$ cat config.mk
export PLATFORM = ihp-sg13g2
export DESIGN_NAME = pwm_capture
export DESIGN_NICKNAME = d
export VERILOG_FILES = /design/src/rtl/pwm_capture.sv
export SDC_FILE = /design/constraint.sdc
export NUM_CORES = 1
export LEC_CHECK = 0
export BUFFER_PORTS_ARGS = -buffer_cell sg13g2_buf_2
export CORE_AREA = 20 20 119 122
export CTS_BUF_LIST = sg13g2_buf_2
export CTS_CLUSTER_DIAMETER = 80
export CTS_CLUSTER_SIZE = 7
export DETAILED_ROUTE_END_ITERATION = 8
export DIE_AREA = 0 0 139 142
export PLACE_DENSITY_LB_ADDON = 0.08
export SLEW_MARGIN = 25
export SYNTH_ARGS = -nofsm -noshare
export SYNTH_HDL_FRONTEND = slang
export SYNTH_SLANG_ARGS = --single-unit
$ cat constraint.sdc
create_clock -name clk -period 2.8 [get_ports clk]
set_clock_uncertainty 0.05 [all_clocks]
set_input_delay 0.14 -clock clk [delete_from_list [all_inputs] [get_ports clk]]
set_output_delay 0.14 -clock clk [all_outputs]
set_load 0.03 [all_outputs]
$ cat src/rtl/pwm_capture.sv
// PWM capture: measures high time and period of pwm_in in prescaler ticks.
// Optional glitch filter enabled by defining PWM_CAPTURE_FILTER_EN.
module pwm_capture #(
  parameter int WIDTH       = 8,
  parameter int TIMER_WIDTH = 15
) (
  input  logic                   clk,
  input  logic                   rst,
  input  logic [TIMER_WIDTH-1:0] timer_final_value,
  input  logic                   pwm_in,
  output logic [WIDTH:0]         duty_meas,
  output logic [WIDTH:0]         period_meas,
  output logic                   meas_valid,
  output logic                   timeout,
  output logic                   level
);

  localparam int CW = WIDTH + 1;
  localparam logic [CW-1:0] SAT = '1;

  typedef enum logic [1:0] {S_IDLE, S_HIGH, S_LOW} state_t;

  state_t                 state_q;
  logic [1:0]             sync_q;
  logic [TIMER_WIDTH-1:0] presc_q;
  logic                   sample_q;
  logic                   sample_d;
  logic                   tick;
  logic [CW-1:0]          high_q;
  logic [CW-1:0]          period_q;
  logic [CW-1:0]          duty_q;
  logic [CW-1:0]          per_meas_q;
  logic                   valid_q;
  logic                   timeout_q;
  logic [CW-1:0]          high_inc;
  logic [CW-1:0]          period_inc;

  function automatic logic [CW-1:0] sat_inc(input logic [CW-1:0] v);
    return (v == SAT) ? SAT : v + CW'(1);
  endfunction

  always_comb begin
    tick       = (presc_q >= timer_final_value);
    high_inc   = sat_inc(high_q);
    period_inc = sat_inc(period_q);
  end

`ifdef PWM_CAPTURE_FILTER_EN
  // Counts consecutive ticks on which the synced input disagrees with sample.
  logic [1:0] filt_q;

  always_comb begin
    sample_d = sample_q;
    if (tick && (sync_q[1] != sample_q) && (filt_q == 2'd2)) begin
      sample_d = sync_q[1];
    end
  end

  always_ff @(posedge clk) begin
    if (rst) begin
      filt_q <= 2'd0;
    end else if (tick) begin
      if ((sync_q[1] == sample_q) || (filt_q == 2'd2)) begin
        filt_q <= 2'd0;
      end else begin
        filt_q <= filt_q + 2'd1;
      end
    end
  end
`else
  always_comb begin
    sample_d = tick ? sync_q[1] : sample_q;
  end
`endif

  always_ff @(posedge clk) begin
    if (rst) begin
      state_q    <= S_IDLE;
      sync_q     <= 2'b00;
      presc_q    <= '0;
      sample_q   <= 1'b0;
      high_q     <= '0;
      period_q   <= '0;
      duty_q     <= '0;
      per_meas_q <= '0;
      valid_q    <= 1'b0;
      timeout_q  <= 1'b0;
    end else begin
      sync_q   <= {sync_q[0], pwm_in};
      presc_q  <= tick ? '0 : presc_q + TIMER_WIDTH'(1);
      sample_q <= sample_d;
      valid_q  <= 1'b0;
      if (tick) begin
        case (state_q)
          S_IDLE: begin
            if (sample_d && !sample_q) begin
              high_q   <= CW'(1);
              period_q <= CW'(1);
              state_q  <= S_HIGH;
            end
          end
          S_HIGH: begin
            if (period_inc == SAT) begin
              timeout_q  <= 1'b1;
              duty_q     <= sample_d ? SAT : '0;
              per_meas_q <= SAT;
              valid_q    <= 1'b1;
              state_q    <= S_IDLE;
            end else begin
              period_q <= period_inc;
              if (sample_d) begin
                high_q <= high_inc;
              end else begin
                state_q <= S_LOW;
              end
            end
          end
          S_LOW: begin
            // In LOW the previous sample is 0, so a high sample is a rising edge.
            if (sample_d) begin
              duty_q     <= high_q;
              per_meas_q <= period_q;
              valid_q    <= 1'b1;
              timeout_q  <= 1'b0;
              high_q     <= CW'(1);
              period_q   <= CW'(1);
              state_q    <= S_HIGH;
            end else if (period_inc == SAT) begin
              timeout_q  <= 1'b1;
              duty_q     <= '0;
              per_meas_q <= SAT;
              valid_q    <= 1'b1;
              state_q    <= S_IDLE;
            end else begin
              period_q <= period_inc;
            end
          end
          default: state_q <= S_IDLE;
        endcase
      end
    end
  end

  assign duty_meas   = duty_q;
  assign period_meas = per_meas_q;
  assign meas_valid  = valid_q;
  assign timeout     = timeout_q;
  assign level       = sample_q;

endmodule

==> results by group, run 1 <==
Global route
  • Metal2 GRT Util: 22.6%
  • Most crowded layer after global routing: Metal2
  • Number of antenna violations at the first check in global routing: 0
  • Maximum number of pins on one net before global-route repair: 17
  • Overall global routing resource usage: 8.24%
  • Metal4 global-route usage: 0%
  • Metal3 capacity usage during global routing: 11.9%
  • Leftover overflow at the end of global routing: 0
  • First-pass GRT wire length: 18600 um
  • Number of global-route vias before repair: 3117

Clocking
  • Total of cells resized after clock tree synthesis: 0
  • Number of clock sinks seen by CTS: 58
  • Root Driver: buf_2
  • Maximum root-to-sink buffer count: 2
  • Reg clk slew, reported paths: 50 ps
  • TritonCTS clock tree: built
  • Number of buffers added by the clock tree synthesis step: 17
  • CTS HTree Levels: 4
  • Worst skew pair latency: 310 ps

Setup path
  • CP max FO: 8
  • Type of the worst setup path: reg2reg
  • Nature of the critical path endpoint: flop
  • Required time of the critical path: 2900 ps
  • CP Data Arrival Time: 2010 ps
  • Startpoint type of the worst setup path: flop

STA
  • Post-route setup TNS: 0 ps
  • Smallest setup slack after layout: 884 ps
  • Share of the clock period used by the worst path: 68.4%
  • Transition at the pin with the smallest max-transition slack: 392 ps
  • Endpoints failing hold: 0
  • Setup violators final: 0
  • Final Max Tran Viols: 0
  • Max-fanout violation count: 1
  • Achievable Freq: 522 MHz
  • Setup repair after global routing missed its margin: no
  • Max-slew headroom at the worst pin: 84.3%
  • Final critical delay including setup and external delays: 1920 ps

Logic synthesis
  • Sequential area share after synthesis: 46.0%
  • Most used flip-flop cell after synthesis: dfrbpq_1
  • Synth warnings: 1
  • Number of different library cells in the post-synthesis netlist: 32
  • Yosys reg bits: 58
  • Area share of the largest cell type after synthesis: 46.0%
  • Largest cells by area after synthesis: dfrbpq_1, o21ai_1, a221oi_1
  • Cell count after synthesis: 398
  • Leading area contributor after synthesis: dfrbpq_1
  • Post-Syn Area: 0.00618 mm^2
  • Cell with the most instances after synthesis: dfrbpq_1
  • Synth Area per Inst: 15.5 um^2
  • Commonest cells post-synth: dfrbpq_1, o21ai_1, inv_1

Die
  • Full die area: 0.0197 mm^2
  • CORE AREA: 0.00967 mm^2
  • Rows: 26
  • Tap cells: 0
  • Vertical extent of the die: 142 um
  • Initial core utilization: 63.9%
  • Total I/O pin count: 39
  • Floorplan die width: 139 um

Route
  • Routed wire length per instance: 21.8 um
  • DRC violation count after routing: 0
  • Per-cell via count in the routed design: 6.03
  • First DRT Iteration DRCs: 270
  • Number of vias after detailed routing: 3162
  • Number of search-and-repair iterations in the first detailed-routing pass: 4
  • Post-detailed-route count of antenna-violating nets: 0
  • Routed WL: 11400 um

Placed design
  • GPL Wtd Cong: 0.492
  • HPWL after detailed placement: 9000 um
  • Buffers added on ports: 38
  • Setup slack after placement: 938 ps

Hold path
  • Worst min-delay path category: reg2reg

Final layout
  • Relative area change from synthesis to final layout: 16.3%
  • Antenna diodes: 0
  • Multi-input combinational cell area: 0.00298 mm^2
  • Fraction of final layout cells sized beyond drive strength 1: 11.5%
  • Layout Nets: 538
  • Number of inserted filler cells in the final layout: 448
  • Sequential cell area: 0.00284 mm^2

Pwr
  • Peak supply drop: 0.00219 V
  • Power Density: 208 mW/mm^2
  • Leak: 184 nW

Run status
  • Result of the run: finished with violations
  • Violations in the final reports: max-fanout violations

Job
  • Max capacitance violation total: 0
## layout by cell type (no fill, tap or decap), drive strengths merged
cell	instances
and3	5
or4	3
nand3	11
a221oi	24
or3	2
nor4	5
nand4	6
and4	10
mux2	9
and2	12
a21oi	17
xor2	10
a22oi	7
nor3	24
tiehi	58
nor2	27
dlygate4sd3	3
or2	6
inv	45
dfrbpq	58
nand2b	10
nand2	18
nor2b	25
a21o	4
o21ai	42
nand3b	1
buf	75
xnor2	7
## cell type report
type	count	area share, %
clock inverters	6	0.455
repair buffers	61	7.50
clock buffers	17	2.15
inverters	39	2.95
flip-flops and latches	58	39.5
multi-input cells	285	41.5
tie cells	58	5.86
## report_power, final
part           total, mW  switching (mW)  internal (mW)
sequential          1.12         0.00392           1.12
clock              0.312           0.188          0.124
combinational     0.0620          0.0393         0.0226
total               1.50           0.231           1.27
## path summary, 6_finish.rpt
path	startpoint	end	slack, ps	depth (start not counted)
worst max-delay path	presc_q[12]	period_meas[2]	880	7
worst min-delay path	sync_q[0]	sync_q[1]	220	1
worst max register to register	presc_q[12]	period_meas[2]	880	7
worst min register to register	sync_q[0]	sync_q[1]	220	1
## flip-flops by register name, indices dropped and copies added (netlist names)
name and flops:
state_q 2, sync_q 2, high_q 9, period_meas 9
timeout 1, period_q 9, duty_meas 9, presc_q 15
level 1, meas_valid 1
## layer usage
metal	vias up	wire length [um]
Metal4	2	452
Metal1	1637	-
Metal5	-	13
Metal2	1426	6200
Metal3	97	4770
## metrics by stage
step	hold WS, ps	power [mW]	area (um^2)	cells	utilization, %
finish	217	1.50	7190	524	74.3
CTS	219	1.50	7190	524	74.3
floorplan	180	1.18	6590	455	-
detailed placement	205	1.20	6950	498	71.9
global route	223	1.55	7190	524	74.3
global placement	202	1.20	6950	498	71.9
## cells by family (layout without fill, tap and decap cells)
kind of cell | after synthesis | in the layout | share of synthesized area, %
AO/OA/AOI/OAI | 94 | 94 | 16.4
XOR/XNOR | 17 | 17 | 3.99
buffers and inverters | 54 | 123 | 5.58
flip-flops | 58 | 58 | 46.0
multiplexers | 9 | 9 | 2.64
other | 1 | 58 | 0.117
AND/OR/NAND/NOR | 165 | 165 | 25.3
## critical path: stages (launching register included)
cell	delay, ps
dfrbpq_1	250
xor2_1	120
nor4_2	190
nand4_1	360
nor3_2	160
o21ai_1	240
buf_1	200
a221oi_1	190
## timing repair
item,CTS,global route
hold buffers,3,0
endpoints found under the hold margin,2,0
setup buffers,0,0
Power figures use the tool's default switching activity.
==> run 2, diff against run 1 <==
- CORE_AREA: 20 20 119 122 -> 20 20 128 131
- DIE_AREA: 0 0 139 142 -> 0 0 148 151
- clock period: 2.8 -> 1.7 ns (I/O delays scaled with it)
==> run 2 against run 1 <==
Against the previous run: the flow still finishes with violations (max-fanout violations); design area increased by 4.2%; total power increased by 66%; critical path depth increased by 1; flip-flop and latch count unchanged; non-clock buffer count increased by 34; register-to-register slack got worse by 790 ps; cell count increased by 6.5%.
==> results by group, run 2 (synthesis results as in run 1) <==
Run status
  • Result of the run: finished with violations
  • Violations in the final reports: max-fanout violations

Pwr
  • Power Density: 332 mW/mm^2
  • Peak supply drop: 0.00361 V
  • Leak: 273 nW
  • Total power draw: 2.48 mW

Placed design
  • Placed cell count: 521
  • GPL Wtd Cong: 0.488
  • Setup slack after placement: -1.58 ps
  • HPWL after detailed placement: 9080 um
  • Buffers added on ports: 38

Final layout
  • Most frequent cells in the layout: buf_2, tiehi, dfrbpq_1
  • Relative area change from synthesis to final layout: 21.2%
  • Fraction of final layout cells sized beyond drive strength 1: 14.2%
  • Antenna diodes: 0
  • Reg with most FFs: presc_q
  • Most common library cell in the layout ignoring fill and taps: buf_2
  • Final core utilization: 65.8%
  • Flip-flop count of the largest register after layout: 15
  • Fin cells: 558
  • Layout Nets: 572

Die
  • Floorplan die width: 148 um
  • Total I/O pin count: 39
  • Rows: 28
  • Initial core utilization: 54.3%
  • Full die area: 0.0223 mm^2
  • Tap cells: 0
  • Vertical extent of the die: 151 um
  • CORE AREA: 0.0114 mm^2

STA
  • Final critical delay including setup and external delays: 1600 ps
  • Smallest setup slack after layout: 97.4 ps
  • Setup violators final: 0
  • Max-slew headroom at the worst pin: 88.0%
  • Max-fanout violation count: 1
  • Final Max Tran Viols: 0
  • Share of the clock period used by the worst path: 94.3%
  • Transition at the pin with the smallest max-transition slack: 301 ps
  • Endpoints failing hold: 0
  • Setup repair after global routing missed its margin: no
  • Post-route setup TNS: 0 ps
  • Achievable Freq: 624 MHz

Setup path
  • Critical path startpoint: presc_q[1]
  • CP Data Arrival Time: 1740 ps
  • CP max FO: 4
  • Launch point of the worst reg-to-reg path: presc_q[1]
  • Critical path capture point: presc_q[13]
  • Required time of the critical path: 1840 ps
  • Type of the worst setup path: reg2reg
  • Nature of the critical path endpoint: flop
  • End of the worst register-to-register path: presc_q[13]
  • Worst R2R Path Depth: 8
  • Startpoint type of the worst setup path: flop
  • Reg2reg setup slack: 100 ps

Global route
  • Number of global-route vias before repair: 3244
  • First-pass GRT wire length: 18700 um
  • Maximum number of pins on one net before global-route repair: 17
  • Number of antenna violations at the first check in global routing: 0
  • Leftover overflow at the end of global routing: 0
  • Overall global routing resource usage: 7.48%

Clocking
  • Reg clk slew, reported paths: 60 ps
  • CTS HTree Levels: 4
  • TritonCTS clock tree: built
  • Root Driver: buf_2
  • Number of clock sinks seen by CTS: 58
  • Maximum root-to-sink buffer count: 2
  • Number of buffers added by the clock tree synthesis step: 17
  • Worst skew pair latency: 330 ps

Route
  • Post-detailed-route count of antenna-violating nets: 0
  • Number of vias after detailed routing: 3194
  • Routed WL: 11700 um
  • First DRT Iteration DRCs: 147
  • Per-cell via count in the routed design: 5.72
  • Number of search-and-repair iterations in the first detailed-routing pass: 4
  • Routed wire length per instance: 21.0 um
  • DRC violation count after routing: 0

Hold path
  • Hold Path Cell Cnt: 1
  • Worst min-delay path category: reg2reg

Job
  • Max capacitance violation total: 0
-- run 2: changes by cell type in the layout (fill, tap and decap cells not counted), sizes merged --
cell / delta
buf: +35
dlygate4sd3: -1
-- run 2: layout make-up --
class | instances | area, um^2
tie | 58 | 421
fill | 590 | 3890
timing repair buffer | 95 | 827
clock buffer | 17 | 154
clock inverter | 6 | 32.7
multi-input combinational | 285 | 2990
sequential | 58 | 2850
inverter | 39 | 212
-- run 2: power by group --
| group | total, mW | switching, mW | internal, mW |
|---|---|---|---|
| Clock | 0.529 | 0.324 | 0.204 |
| Combinational | 0.107 | 0.0672 | 0.0395 |
| Sequential | 1.85 | 0.00384 | 1.84 |
| Total | 2.48 | 0.395 | 2.09 |
-- run 2: through the flow --
stage	hold WS, ps	area [um^2]
6_report	213	7490
5_1_grt	183	7490
4_1_cts	217	7390
3_5_place_dp	196	7140
3_3_place_gp	190	7140
2_1_floorplan	125	6590
-- run 2: critical path: stages, from the launching register on --
cell,delay (ps)
dfrbpq_1,190
buf_1,110
and4_1,200
and3_2,190
and4_1,190
and2_1,140
and4_1,210
xnor2_1,80
nor3_1,100
-- run 2: worst min-delay path by stage --
| stage | from | end | slack, ps |
|---|---|---|---|
| floorplan | pwm_in | sync_q[0] | 130 |
| global placement | pwm_in | sync_q[0] | 190 |
| detailed placement | pwm_in | sync_q[0] | 200 |
| CTS | sync_q[0] | sync_q[1] | 220 |
| global route | pwm_in | sync_q[0] | 180 |
| finish | sync_q[0] | sync_q[1] | 210 |
-- run 2: layer usage --
metal / wire [um] / track usage [%] / vias to the layer above
Metal3: 5140 / 11.6 / 72
Metal5: 0 / 0 / -
Metal2: 6160 / 19.1 / 1412
Metal1: - / - / 1710
Metal4: 444 / 0.343 / 0
-- run 2: timing repair --
action / CTS / global route
endpoints found under the setup margin: 4 / 40
pin swaps: 2 / 8
hold buffers: 2 / 0
setup buffers: 4 / 8
hold endpoints to repair: 3 / 0
gates resized for setup: 0 / 12
==> run 3, diff against run 2 <==
- ABC_AREA: default -> 1
- CORE_AREA: 20 20 128 131 -> 20 20 126 129
- DIE_AREA: 0 0 148 151 -> 0 0 146 149
- PLACE_DENSITY: default -> 0.76
- PLACE_DENSITY_LB_ADDON: 0.08 -> default
==> run 3 against run 2 <==
Against the previous run: the flow still finishes with violations (max-fanout violations); via count fell by 2.3%; total power fell by 1.3%; synthesized area fell by 4.2%; critical path type unchanged; largest cell class is now registers.
==> results by group, run 3 <==
Final layout
  • Fraction of final layout cells sized beyond drive strength 1: 17.2%
  • Most frequent cells in the layout: inv_1, nor2_1, nand2_1
  • Relative area change from synthesis to final layout: 23.6%
  • Layout Nets: 614
  • Most common library cell in the layout ignoring fill and taps: inv_1
  • Reg with most FFs: presc_q
  • Fin cells: 600
  • Antenna diodes: 0
  • Design Area, Final: 0.00732 mm^2
  • Flip-flop count of the largest register after layout: 15
  • Number of inserted filler cells in the final layout: 636

Setup path
  • Launch point of the worst reg-to-reg path: period_q[0]
  • CP Data Arrival Time: 1770 ps
  • Ordered list of cells on the worst path: nand3_1, nor2_2, buf_2, buf_1, xnor2_1, o21ai_1, nand2_1, nor2_2, nand3_1, nand2_2, buf_1, nand2_2, a22oi_1
  • Reg2reg setup slack: 50 ps
  • Biggest cell delay along the critical path: 190 ps
  • Crit path buffers/inverters: 3
  • Type of the worst setup path: reg2reg
  • Startpoint type of the worst setup path: flop
  • Required time of the critical path: 1830 ps
  • Critical-path cell with the highest stage delay: dfrbpq_1
  • Family with the most delay on the worst path: simple AND/OR/NAND/NOR gates
  • Nature of the critical path endpoint: flop
  • CP max FO: 6
  • Worst R2R Path Depth: 13
  • End of the worst register-to-register path: period_meas[4]

Hold path
  • Startpoint of the tightest hold check path: sync_q[0]
  • Hold-critical path endpoint: sync_q[1]
  • Hold Path Cell Cnt: 1
  • Worst min-delay path category: reg2reg

Logic synthesis
  • Synth warnings: 1
  • Yosys reg bits: 58
  • Most used flip-flop cell after synthesis: dfrbpq_1
  • Cell count after synthesis: 442
  • Synth Area per Inst: 13.4 um^2
  • Area share of the largest cell type after synthesis: 48.0%
  • Post-Syn Area: 0.00592 mm^2
  • Portion of netlist area occupied by mux cells: 0%
  • Dominant combinational cell family by area after synthesis: simple AND/OR/NAND/NOR gates
  • Sequential area share after synthesis: 48.0%
  • Post-synthesis share of cell area spent on and, or, nand and nor gates: 31.9%
  • XOR/XNOR Fraction of Synth Area: 1.72%
  • Area fraction in compound gates after synthesis: 10.4%
  • Commonest cells post-synth: nor2_1, nand2_1, inv_1
  • Number of different library cells in the post-synthesis netlist: 25
  • Cell with the most instances after synthesis: nor2_1
  • Leading area contributor after synthesis: dfrbpq_1
  • Largest cells by area after synthesis: dfrbpq_1, nor2_1, nand2_1

Route
  • Number of search-and-repair iterations in the first detailed-routing pass: 4
  • Routed wire length per instance: 18.1 um
  • Per-cell via count in the routed design: 5.20
  • Post-detailed-route count of antenna-violating nets: 0
  • Number of vias after detailed routing: 3119
  • DRC violation count after routing: 0
  • Routed WL: 10800 um
  • First DRT Iteration DRCs: 170

Die
  • Rows: 28
  • Total I/O pin count: 39
  • Full die area: 0.0218 mm^2
  • CORE AREA: 0.0112 mm^2
  • Initial core utilization: 53.0%
  • Floorplan die width: 146 um
  • Vertical extent of the die: 149 um
  • Tap cells: 0

STA
  • Max-fanout violation count: 1
  • Post-route setup TNS: 0 ps
  • Achievable Freq: 607 MHz
  • Transition at the pin with the smallest max-transition slack: 278 ps
  • Setup violators final: 0
  • Share of the clock period used by the worst path: 96.9%
  • Final critical delay including setup and external delays: 1650 ps
  • Max-slew headroom at the worst pin: 88.9%
  • Endpoints failing hold: 0
  • Final Max Tran Viols: 0
  • Smallest setup slack after layout: 53.5 ps
  • Setup repair after global routing missed its margin: yes

Pwr
  • Leak: 261 nW
  • Clock power frac: 21.3%
  • Power Density: 335 mW/mm^2
  • Share of power burned in registers: 75.4%
  • NetSw: 0.371 mW
  • Portion of total power attributed to combinational logic: 3.3%
  • Total power draw: 2.45 mW
  • Peak supply drop: 0.00486 V
  • Internal power component: 2.08 mW
  • Share of total power consumed by net switching: 15.2%

Global route
  • Metal4 global-route usage: 0%
  • Number of antenna violations at the first check in global routing: 0
  • Metal3 capacity usage during global routing: 10.1%
  • Maximum number of pins on one net before global-route repair: 17
  • Overall global routing resource usage: 6.87%
  • Most crowded layer after global routing: Metal2
  • Number of global-route vias before repair: 2974
  • Leftover overflow at the end of global routing: 0
  • Metal2 GRT Util: 18.5%
  • First-pass GRT wire length: 17100 um

Run status
  • Result of the run: finished with violations
  • Violations in the final reports: max-fanout violations

Clocking
  • Worst skew pair latency: 320 ps
  • TritonCTS clock tree: built
  • Root Driver: buf_2
  • Maximum root-to-sink buffer count: 2
  • Number of buffers added by the clock tree synthesis step: 17
  • CTS HTree Levels: 4
  • Number of clock sinks seen by CTS: 58
  • Reg clk slew, reported paths: 60 ps

Placed design
  • Setup slack after placement: 28.4 ps
  • Buffers added on ports: 38
  • GPL Wtd Cong: 0.499
  • Cell area reported after detailed placement: 0.00684 mm^2
  • Placed cell count: 556
  • HPWL after detailed placement: 8200 um

Job
  • Max capacitance violation total: 0
run 3: cell count changes in the layout (fill, tap and decap cells not counted), sizes merged, moves of 7 or more:
cell | before | now
and4 | 10 | 0
xor2 | 10 | 1
inv | 45 | 71
o21ai | 42 | 20
and2 | 12 | 2
nand3 | 11 | 19
a22oi | 7 | 14
mux2 | 9 | 0
a221oi | 24 | 0
nand2 | 18 | 76
nor2 | 27 | 80
a21oi | 17 | 31
run 3: metal layers:
metal	wire, um	part of all wire, %
Metal4	542	5.0
Metal5	0	0
Metal3	4550	42
Metal2	5750	53
run 3: cell families (layout without fill, tap and decap cells):
group / after synthesis / after routing
AND/OR/NAND/NOR: 234 / 234
buffers and inverters: 77 / 178
AO/OA/AOI/OAI: 65 / 65
flip-flops: 58 / 58
XOR/XNOR: 7 / 7
other: 1 / 58
run 3: repair_timing:
action                                 4_1_cts  5_1_grt
setup endpoints to repair                    2       42
setup buffers                                0       19
gates resized for setup                      2       32
hold buffers                                 2        0
endpoints found under the hold margin        2        0
pin swaps                                    0       10
run 3: how the worst max path moves through the flow:
stage,start,to,slack (ps),cells past startpoint
after global placement,presc_q[10],period_q[3],80,15
final,period_q[0],period_meas[4],50,13
after detailed placement,presc_q[2],duty_meas[5],30,18
after global routing,period_q[0],duty_meas[0],-100,13
after floorplan,period_q[0],period_meas[0],100,13
after CTS,period_q[2],duty_meas[8],10,14
run 3: layout make-up:
| cell class | instances | area [um^2] | area share [%] |
|---|---|---|---|
| Clock buffer | 17 | 154 | 2.11 |
| Timing Repair Buffer | 90 | 813 | 11.1 |
| Multi-Input combinational cell | 306 | 2690 | 36.8 |
| Sequential cell | 58 | 2850 | 38.9 |
| Tie cell | 58 | 421 | 5.75 |
| Clock inverter | 6 | 32.7 | 0.446 |
| Inverter | 65 | 357 | 4.88 |
run 3: power by group through the flow:
stage	Combinational, mW	Clock, mW	Sequential [mW]
6_report	0.0814	0.521	1.85
5_1_grt	0.0920	0.600	1.84
3_5_place_dp	0.0733	0	1.87
3_3_place_gp	0.0709	0	1.87
4_1_cts	0.0766	0.543	1.84
2_1_floorplan	0.0485	0	1.87
run 3: worst reg2reg max path: stages (launching register included):
cell	delay, ps
dfrbpq_1	190
nand3_1	120
nor2_2	80
buf_2	100
buf_1	80
xnor2_1	90
o21ai_1	110
nand2_1	80
nor2_2	100
nand3_1	130
nand2_2	80
buf_1	90
nand2_2	100
a22oi_1	100
run 3: metrics by stage:
step	utilization [%]	hold slack, ps
2_1_floorplan	-	125
3_5_place_dp	61.2	195
6_report	65.5	216
3_3_place_gp	61.2	190
5_1_grt	65.5	197
4_1_cts	63.2	220
